File: config.mk
export PLATFORM = ihp-sg13g2
export DESIGN_NAME = zuse_fp_adder
export DESIGN_NICKNAME = d
export VERILOG_FILES = /design/src/rtl/zuse_fp_adder.sv
export SDC_FILE = /design/constraint.sdc
export NUM_CORES = 1
export LEC_CHECK = 0
export ABC_CLOCK_PERIOD_IN_PS = 3000
export BUFFER_PORTS_ARGS = -buffer_cell sg13g2_buf_4
export CAP_MARGIN = 25
export CORE_MARGIN = 17
export CORE_UTILIZATION = 58
export DETAILED_ROUTE_END_ITERATION = 6
export GPL_TIMING_DRIVEN = 0
export PLACE_DENSITY = 0.84
export REMOVE_ABC_BUFFERS = 1
export SLEW_MARGIN = 20
export SYNTH_ARGS = -nofsm -noshare
export SYNTH_HDL_FRONTEND = slang
export SYNTH_SLANG_ARGS = --single-unit
File: constraint.sdc
create_clock -name clk_10MHZ -period 3 [get_ports clk_10MHZ]
set_input_delay 0.15 -clock clk_10MHZ [delete_from_list [all_inputs] [get_ports clk_10MHZ]]
set_output_delay 0.15 -clock clk_10MHZ [all_outputs]
set_load 0.03 [all_outputs]
File: src/rtl/zuse_fp_adder.sv
// Serial Z3-format floating-point adder: 7-bit two's-complement exponent, 15-bit mantissa.
// Captures operands on add, aligns one bit per cycle, adds, normalizes, publishes on return to idle.
module zuse_fp_adder (
  input  logic        clk_10MHZ,
  input  logic        rst_n,
  input  logic        add,
  input  logic [6:0]  reg1_e,
  input  logic [14:0] reg1_m,
  input  logic [6:0]  reg2_e,
  input  logic [14:0] reg2_m,
  output logic [6:0]  res_e,
  output logic [14:0] res_m,
  output logic        ovf,
  output logic        idle
);

  typedef enum logic [2:0] {
    S_IDLE, S_CMP, S_ALIGN, S_ADD, S_NORM, S_DONE
  } state_t;

  state_t      state, state_nx;
  logic [6:0]  ea, eb, ea_nx, eb_nx;
  logic [14:0] ma, mb, ma_nx, mb_nx;
  logic [7:0]  d, d_nx;
  logic [15:0] sum, sum_nx;
  logic        ovf_pend, ovf_pend_nx;
  logic [6:0]  res_e_nx;
  logic [14:0] res_m_nx;
  logic        ovf_nx;

  logic        swap;
  logic [6:0]  hi_e, lo_e;
  logic [14:0] hi_m, lo_m;
  logic [7:0]  diff;

  assign swap = $signed(eb) > $signed(ea);
  assign hi_e = swap ? eb : ea;
  assign lo_e = swap ? ea : eb;
  assign hi_m = swap ? mb : ma;
  assign lo_m = swap ? ma : mb;
  assign diff = {hi_e[6], hi_e} - {lo_e[6], lo_e};

  assign idle = (state == S_IDLE);

  always_ff @(posedge clk_10MHZ) begin
    if (!rst_n) begin
      state    <= S_IDLE;
      ea       <= '0;
      eb       <= '0;
      ma       <= '0;
      mb       <= '0;
      d        <= '0;
      sum      <= '0;
      ovf_pend <= 1'b0;
      res_e    <= '0;
      res_m    <= '0;
      ovf      <= 1'b0;
    end else begin
      state    <= state_nx;
      ea       <= ea_nx;
      eb       <= eb_nx;
      ma       <= ma_nx;
      mb       <= mb_nx;
      d        <= d_nx;
      sum      <= sum_nx;
      ovf_pend <= ovf_pend_nx;
      res_e    <= res_e_nx;
      res_m    <= res_m_nx;
      ovf      <= ovf_nx;
    end
  end

  // ea/ma double as the result staging register; S_DONE publishes them so that
  // every path (early exit or full) updates the outputs on the idle-return edge.
  always_comb begin
    state_nx    = state;
    ea_nx       = ea;
    eb_nx       = eb;
    ma_nx       = ma;
    mb_nx       = mb;
    d_nx        = d;
    sum_nx      = sum;
    ovf_pend_nx = ovf_pend;
    res_e_nx    = res_e;
    res_m_nx    = res_m;
    ovf_nx      = ovf;
    case (state)
      S_IDLE: begin
        if (add) begin
          ea_nx       = reg1_e;
          ma_nx       = reg1_m;
          eb_nx       = reg2_e;
          mb_nx       = reg2_m;
          ovf_nx      = 1'b0;
          ovf_pend_nx = 1'b0;
          state_nx    = S_CMP;
        end
      end
      S_CMP: begin
        if (ma == '0) begin
          ea_nx    = eb;
          ma_nx    = mb;
          state_nx = S_DONE;
        end else if (mb == '0) begin
          state_nx = S_DONE;
        end else begin
          ea_nx = hi_e;
          ma_nx = hi_m;
          eb_nx = lo_e;
          mb_nx = lo_m;
          d_nx  = diff;
          if (diff > 8'd15)
            state_nx = S_DONE;
          else if (diff == 8'd0)
            state_nx = S_ADD;
          else
            state_nx = S_ALIGN;
        end
      end
      S_ALIGN: begin
        mb_nx = mb >> 1;
        d_nx  = d - 8'd1;
        if (d == 8'd1)
          state_nx = S_ADD;
      end
      S_ADD: begin
        sum_nx   = {1'b0, ma} + {1'b0, mb};
        state_nx = S_NORM;
      end
      S_NORM: begin
        if (!sum[15]) begin
          ma_nx = sum[14:0];
        end else if (ea != 7'd63) begin
          ea_nx = ea + 7'd1;
          ma_nx = sum[15:1];
        end else begin
          ea_nx       = 7'd63;
          ma_nx       = '1;
          ovf_pend_nx = 1'b1;
        end
        state_nx = S_DONE;
      end
      S_DONE: begin
        res_e_nx = ea;
        res_m_nx = ma;
        ovf_nx   = ovf_pend;
        state_nx = S_IDLE;
      end
      default: state_nx = S_IDLE;
    endcase
  end

endmodule

# Word level (Yosys, flattened, before mapping)
# Index checks and enable logic that the tools add are counted.
[op_classes]
add_sub_neg = 4
n_lt_le_gt_ge = 2
n_eq_ne = 16
muxes = 39
reduce_logical = 18
[op_table]
columns = ["op", "count"]
rows = [
  ["2-to-1 mux 15 bit", 9],
  ["one-hot mux 15 bit (3 select lines)", 2],
  ["2-to-1 mux 7 bit", 10],
  ["logical NOT 15 bit", 2],
  ["one-hot mux 7 bit (3 select lines)", 1],
  ["adder 15 x 15 -> 16 bit", 1],
  ["2-to-1 mux 8 bit", 2],
  ["one-hot mux 8 bit (2 select lines)", 1],
  ["AND reduction 4 bit", 4],
  ["2-to-1 mux 3 bit", 5],
  ["one-hot mux 3 bit (5 select lines)", 1],
  ["2-to-1 mux 14 bit", 1],
  ["!= test 2 bit (second input constant)", 7],
  ["one-hot mux 7 bit (2 select lines)", 1],
  ["equality test 8 x 1 -> 1 bit (second input constant)", 1],
  ["> comparator 8 x 4 -> 1 bit (second input constant)", 1],
  ["logical NOT 8 bit", 1],
  ["nonzero test 2 bit", 4],
  ["subtractor 7 x 7 -> 8 bit", 1],
  ["subtractor 8 x 1 -> 8 bit (second input constant)", 1],
  ["adder 7 x 1 -> 7 bit (second input constant)", 1],
  ["> comparator 7 bit", 1],
  ["!= test 7 x 6 -> 1 bit (second input constant)", 1],
  ["equality test 3 x 2 -> 1 bit (second input constant)", 2],
  ["other kinds (10)", 18],
]
[word_totals]
reg_bits = 95
input_bits = 47
output_inout_bits = 24
elab_cells = 90

# Depth between registers and ports, before layout
# Gate-level depths: netlist (run 1).
[logic_depth]
word_depth = 9
depth_mapped = 14
depth_no_buf = 10

# Worst setup path after synthesis (run 1)
# Ideal clock, no wire load.
[synth_path]
path_type = "reg-to-reg"
startpoint = "register ea[5]"
endpoint = "register state[0]"
setup_time_ps = 126
t_arrival_ps = 1597
required_ps = 2874
path_slack_ps = 1277
path_stages_with_launch = 14
synth_period_minus_slack_ps = 1723
path_cell_list = "dfrbpq_1 > buf_8 > nor2b_2 > buf_8 > a21oi_2 > nor3_1 > a221oi_1 > buf_4 > mux2_1 > a21o_1 > a221oi_1 > a221oi_1 > and4_1 > nor3_2"
[synth_between]
elab_chain_cells = 9
elab_cells_between_ends = 11
cone_classes = "1 x add/sub; 2 x order compare; 7 x mux; 1 x reduce/logical"
[synth_rtl]
columns = ["item", "line_no", "text"]
rows = [
  ["start: declaration", "22", "logic [6:0] ea, eb, ea_nx, eb_nx;"],
  ["start signal: assignment", "60", "ea <= ea_nx;"],
  ["> comparator 7 bit", "36", "assign swap = $signed(eb) > $signed(ea);"],
  ["2-to-1 mux 7 bit, on equally long branches", "37, 38", ""],
  ["subtractor 7 x 7 -> 8 bit *", "41", "assign diff = {hi_e[6], hi_e} - {lo_e[6], lo_e};"],
  ["branches (longest 2 deep; another with > comparator 8 x 4 -> 1 bit)", "-", ""],
  ["2-to-1 mux 3 bit *", "112", "if (diff > 8'd15)"],
  ["2-to-1 mux 3 bit *", "104", "end else if (mb == '0) begin"],
  ["2-to-1 mux 3 bit *", "100", "if (ma == '0) begin"],
  ["one-hot mux 3 bit (5 select lines) *", "87", "case (state)"],
  ["end signal: assignment", "59", "state <= state_nx;"],
  ["end: declaration", "21", "state_t state, state_nx;"],
]
# Mark *: on every way between the ends.
# A chain may end at the register's enable or synchronous reset.

# Final worst setup path (run 1)
[layout_path]
startpoint = "register state[0]"
endpoint = "register ma[11]"
[layout_between]
elab_chain_cells = 3
elab_cells_between_ends = 9
cone_classes = "5 x eq/ne; 1 x mux; 3 x reduce/logical"
[layout_rtl]
columns = ["item", "line_no", "text"]
rows = [
  ["equality test 3 x 1 -> 1 bit, or another cell as far along", "87", ""],
  ["!= test 3 bit (no line), or another cell as far along", "-", ""],
  ["AND reduction 4 bit (no line)", "-", ""],
  ["end signal: assignment", "62", "ma <= ma_nx;"],
  ["end: declaration", "23", "logic [14:0] ma, mb, ma_nx, mb_nx;"],
]
# Parallel ways exist; a longest one is shown, timed or not.

==> results of run 1 <==
==> cells in the final DEF (no fill, tap or decap), types with 2 or more instances in the layout <==
cell and instances:
xor2_1 10, inv_1 21, nand2b_2 2, nor2b_1 12, a221oi_1 30, buf_1 90
and3_1 2, or3_1 3, nand2b_1 8, nor4_1 12, and2_1 38, a21oi_1 89
a21oi_2 2, tiehi 95, o21ai_1 85, nor3_2 2, nor2b_2 3, or2_1 10
buf_16 16, nor2_1 106, xnor2_1 28, a22oi_1 31, nand2_1 114, nand4_1 7
buf_4 70, mux2_1 7, dfrbpq_1 95, nand3_1 44, and4_1 2, nand3b_1 3
a21o_1 10, nor3_1 19
==> metrics by stage <==
stage	instances	cell area (µm²)	total power [mW]
floorplan	891	11900	4.38
global placement	961	12900	5.08
detailed placement	1051	13600	5.33
CTS	1069	14300	6.54
global route	1069	14300	6.97
finish	1069	14300	6.60
==> area by class of cell <==
class,instances,area [µm²]
clock buffer,17,749
sequential,95,4650
inverter,20,109
timing repair buffer,160,1670
tie,95,689
multi-input combinational,681,6440
fill,988,5890
clock inverter,1,5.44
==> worst max-delay path, cell delays in order, from the launching register on <==
cell	delay, ns
dfrbpq_1	0.18
buf_1	0.14
buf_1	0.24
buf_1	0.23
inv_1	0.08
buf_1	0.16
and2_1	0.11
buf_1	0.15
buf_1	0.20
nor2_1	0.08
buf_1	0.23
buf_1	0.29
a221oi_1	0.16
o21ai_1	0.15
and2_1	0.12
==> layer usage <==
layer | wire length (µm) | part of all wire | vias to the layer above | track usage
Metal1 | - | - | 3401 | -
Metal2 | 13300 | 0.49 | 3049 | 0.288
Metal3 | 11600 | 0.42 | 343 | 0.175
Metal4 | 2410 | 0.088 | 6 | 0.00999
Metal5 | 65 | 0.0024 | - | 0
==> logic make-up (layout without fill, tap and decap cells) <==
group,after synthesis,after routing,synth area share
AOI/OAI and AO/OA,247,247,0.206
xor gates and xnor gates,38,38,0.0453
buffers and inverters,125,198,0.0877
DFF,95,95,0.382
muxes,7,7,0.0104
other,1,95,0.000596
and+or+nand+nor,389,389,0.268
==> how the worst max path moves through the flow <==
stage / from / endpoint / slack (ns)
3_3_place_gp: ea[2] / mb[10] / -0.39
6_report: state[0] / ma[11] / 0.36
3_5_place_dp: state[0] / ma[7] / 0.50
5_1_grt: ea[4] / ma[5] / 0.21
4_1_cts: state[0] / ma[11] / 0.42
2_1_floorplan: ea[1] / mb[0] / 0.43
==> flip-flops by register name (all words and copies together) (netlist names), 3 cells and up <==
register,count
ea,7
eb,7
sum,16
state,3
d,8
ma,15
mb,15
res_m,15
res_e,7
==> power breakdown <==
group          internal [mW]  switching [mW]
logic                   1.12            1.86
clock network          0.799           0.387
registers               2.14           0.293
==> flow_summary.toml, run 1 <==
[sta]
slew_headroom = 0.806
timing.final.max_slew_violations = 0
hold_viol_final = 0
fin_crit_sh = 0.881
finClkSkew_ns = 0.00515
drv_fanout = 1
setup_viol = 0
hold_slack_ns = 0.0585
rsz0062_at_grt = "no"
final.setup.tns_ns = 0
worstMarginPinSlew_ns = 0.486
setup_ws_ns = 0.356
fmax_ghz = 0.378
period_needed_ns = 2.64

[synth]
synth_top_area_frac = 0.382
synth_area_um2 = 12200
synth_most_common_cell = "nand2_1"
syn_area_per_cell_um2 = 13.5
synth_cell_types = 35
synthTopCellsByArea = "dfrbpq_1, nand2_1, a21oi_1, o21ai_1, nor2_1"
syn_inst = 902
yosysWarnings = 1
ys_seq_area_frac = 0.382
synth_common_cells = "nand2_1, nor2_1, dfrbpq_1, a21oi_1, o21ai_1"
ys_dominant_reg_cell = "dfrbpq_1"
synth_top_cell_by_area = "dfrbpq_1"
ys_ff_latch = 95

[hold_path]
hp-class = "in -> reg"
min_path_cells = 2
hold_end = "ovf_pend"
hp-start = "add"

[detailed_routing]
detail_route.wl_per_cell_um = 25.6
routed_wl_um = 27300
drt_pass1_iterations = 4
vias_per_cell = 6.36
drt_iter0_markers = 527
vias = 6799
final_antenna_net_count = 0
drc_errors = 0

[worst_setup_path]
worst_ep_required_time_ns = 3.18
r2r_slack_ns = 0.36
reg2reg_from = "state[0]"
rr_worst_depth = 14
cp.arrival_ns = 2.82
start_kind = "register"
critical_path_class = "reg -> reg"
path_max_fanout = 8
worstReg2RegEnd = "ma[11]"
endpoint_kind = "register"

[cts]
cts_buffers = 17
clk_pin_slew_ns = 0.03
cts_tree = "built"
cts_root_buffer = "buf_8"
postCtsSetupRepairBufs = 0
cts_resized = 0
cts_sinks = 95
htreeDepth = 4
clockBufferDepth = 2
cts_hold_buf = 0
clock_latency_ns = 0.30

[floorplan]
dieArea_um2 = 32000
taps = 0
initial_core_util = 0.602
io_pins = 71
placement_rows = 37
die_w_um = 179
core_area_um2 = 20200
fp.dieH_um = 179

[pwr]
power_leakage_nw = 447
ir_drop_uv = 20800
p_per_area_nw_per_um2 = 461

[global_route]
grt_pass1_vias = 6575
grt_max_degree = 17
antenna_found_initial = 0
grt.total_usage = 0.115
gr-total-overflow = 0
grt_pass1_wl_um = 42400

[placed_design]
dp_slack_ns = 0.501
place.gp.congestion = 0.487
hpwl_um = 21000
numPortBuffers = 70

[outcome]
failed_checks = "max-fanout violations"
status = "finished, violations left"

[flow_run]
maxCapViolations = 0

[cells_and_area]
diodes = 0
syn2layout_area_growth_pct = 17.7
utilization = 0.709
drive_above_1_share = 0.0917
nNetsFinal = 1117
(Power assumes the default switching activity.)
==> run 2, diff against run 1 <==
--- a/config.mk
+++ b/config.mk
@@ -5,11 +5,13 @@
 export SDC_FILE = /design/constraint.sdc
 export NUM_CORES = 1
 export LEC_CHECK = 0
+export ABC_AREA = 1
 export ABC_CLOCK_PERIOD_IN_PS = 3000
 export BUFFER_PORTS_ARGS = -buffer_cell sg13g2_buf_4
 export CAP_MARGIN = 25
 export CORE_MARGIN = 17
 export CORE_UTILIZATION = 58
+export CTS_BUF_LIST = sg13g2_buf_8
 export DETAILED_ROUTE_END_ITERATION = 6
 export GPL_TIMING_DRIVEN = 0
 export PLACE_DENSITY = 0.84
==> run 2 against run 1 <==
The run still ends with max-fanout violations unresolved; critical path type unchanged; area after synthesis down 8.5%; largest power group unchanged; non-clock buffer count down 6; clock power down 39%; hold slack better by 0.076 ns; register-to-register slack better by 0.04 ns; cell count down 1.7%; setup slack better by 0.042 ns; first-iteration DRC count down 31%.
==> flow_summary.toml, run 2 <==
[outcome]
status = "finished, violations left"
failed_checks = "max-fanout violations"

[sta]
drv_fanout = 1
finClkSkew_ns = 0.00349
rsz0062_at_grt = "no"
final.setup.tns_ns = 0
slew_headroom = 0.885
setup_viol = 0
fmax_ghz = 0.384
period_needed_ns = 2.60
setup_ws_ns = 0.398
fin_crit_sh = 0.867
hold_viol_final = 0
timing.final.max_slew_violations = 0
worstMarginPinSlew_ns = 0.288

[cts]
cts_hold_buf = 0
cts_buffers = 17
cts_tree = "built"
cts_resized = 0
clock_latency_ns = 0.23
clk_pin_slew_ns = 0.03
cts_sinks = 95
postCtsSetupRepairBufs = 0
htreeDepth = 4
cts_root_buffer = "buf_8"
clockBufferDepth = 2

[floorplan]
fp.dieH_um = 173
io_pins = 71
core_area_um2 = 18800
placement_rows = 36
dieArea_um2 = 29800
die_w_um = 173
initial_core_util = 0.592
taps = 0

[cells_and_area]
layout_common_cells = "a21oi_1, nand2_1, o21ai_1"
final_common_cell = "a21oi_1"
nNetsFinal = 1099
drive_above_1_share = 0.105
top_register = "sum"
syn2layout_area_growth_pct = 19.9
stdcell_count = 1051
diodes = 0
utilization = 0.710
largest_reg_flops = 16

[worst_setup_path]
crit_buf_inv = 10
cp.arrival_ns = 2.70
worst_ep_required_time_ns = 3.09
endpoint_kind = "register"
path_cells = "buf_1, inv_1, nor2_1, buf_1, buf_1, buf_1, inv_1, buf_1, buf_1, nor2_1, a221oi_1, nor2b_1, inv_1, buf_1, a221oi_1, a221oi_1"
slowest_delay_ns = 0.26
path_max_fanout = 8
start_kind = "register"
critical_path_class = "reg -> reg"
cpMostUsedCell = "buf_1"
crit_family = "buffers and inverters"
cpMaxStageDelayCell = "nor2b_1"

[global_route]
grt_max_degree = 17
gr-total-overflow = 0
grt_pass1_wl_um = 39300
grt_pass1_vias = 6097
grt.total_usage = 0.115
antenna_found_initial = 0

[detailed_routing]
detail_route.wl_per_cell_um = 23.5
drc_errors = 0
wl_metal4_um = 1780
drt_iter0_markers = 361
route.metal3.wl_um = 10300
vias_per_cell = 6.03
drt_pass1_iterations = 4
vias = 6340
final_antenna_net_count = 0
wl_metal2_um = 12600
routed_wl_um = 24700

[synth]
synth_top_cell_by_area = "dfrbpq_1"
yosysWarnings = 1
synth_common_cells = "a21oi_1, nand2_1, o21ai_1, inv_1, dfrbpq_1"
ys_ff_latch = 95
synth_top_area_frac = 0.418
synth_most_common_cell = "a21oi_1"
ys_seq_area_frac = 0.418
syn_inst = 844
synth_area_um2 = 11100
ys_dominant_reg_cell = "dfrbpq_1"
syn_area_per_cell_um2 = 13.2
synth_cell_types = 30
synthTopCellsByArea = "dfrbpq_1, a21oi_1, o21ai_1, nand2_1, a221oi_1"

[placed_design]
dp_slack_ns = 0.430
hpwl_um = 19600
numPortBuffers = 70
place.gp.congestion = 0.490
dpl.cell_count = 1033

[pwr]
p_per_area_nw_per_um2 = 428
ir_drop_uv = 7960
power_mw = 5.71
power_leakage_nw = 406

[hold_path]
hp-class = "in -> reg"

[flow_run]
maxCapViolations = 0
## run 2: cell count changes after synthesis, moves of 11 or more
cell / delta
inv_1: +88
nor2_1: -38
and2_1: -37
a21oi_1: +31
o21ai_1: +27
buf_1: -26
a22oi_1: -25
xnor2_1: -17
a221oi_1: +16
nand2_2: +14
nand3_1: -12
nor3_1: -11
## run 2: per-layer routing
metal,GRT usage,share of wire,vias up
Metal1,-,-,3260
Metal2,0.296,0.51,2832
Metal3,0.172,0.42,248
Metal4,0.00752,0.072,0
Metal5,0,0,-
## run 2: report_power, final
part | internal [mW] | switching (mW)
Clock | 0.414 | 0.315
Sequential | 2.20 | 0.236
Combinational | 0.887 | 1.66
## run 2: final cells by class
class	instances	area, µm²
Clock inverter	1	5.44
Inverter	108	588
Multi-Input combinational cell	581	5390
Timing Repair Buffer	154	1630
Sequential cell	95	4650
Tie cell	95	689
Fill cell	961	5460
Clock buffer	17	401
## run 2: cells by family (layout without fill, tap and decap cells)
logic type             Yosys count  count (layout)  share of synthesized area
flip-flops                      95              95                      0.418
buffers and inverters          167             280                     0.0974
other                            1              95                   0.000652
XOR/XNOR                        16              16                     0.0209
AO/OA/AOI/OAI                  289             289                      0.261
AND/OR/NAND/NOR                276             276                      0.202
## run 2: path summary, 6_finish.rpt
check	cells past startpoint	endpoint	slack, ns	start
max reg2reg	16	ea[2]	0.40	state[0]
min reg2reg	2	res_m[13]	0.29	res_m[13]
min	3	eb[5]	0.13	reg2_e[5]
max	16	ea[2]	0.40	state[0]
## run 2: worst register-to-register path, stage delays in order (launching register included)
cell and delay (ns):
dfrbpq_1 0.21, buf_1 0.17, inv_1 0.08, nor2_1 0.05, buf_1 0.11, buf_1 0.19
buf_1 0.21, inv_1 0.05, buf_1 0.14, buf_1 0.20, nor2_1 0.08, a221oi_1 0.17
nor2b_1 0.26, inv_1 0.15, buf_1 0.18, a221oi_1 0.12, a221oi_1 0.10
## run 2: through the flow
stage          area, µm²  hold WS [ns]
2_1_floorplan      11300         0.237
3_3_place_gp       12300         0.280
3_5_place_dp       12900         0.281
4_1_cts            13400         0.125
5_1_grt            13400         0.133
6_report           13400         0.135
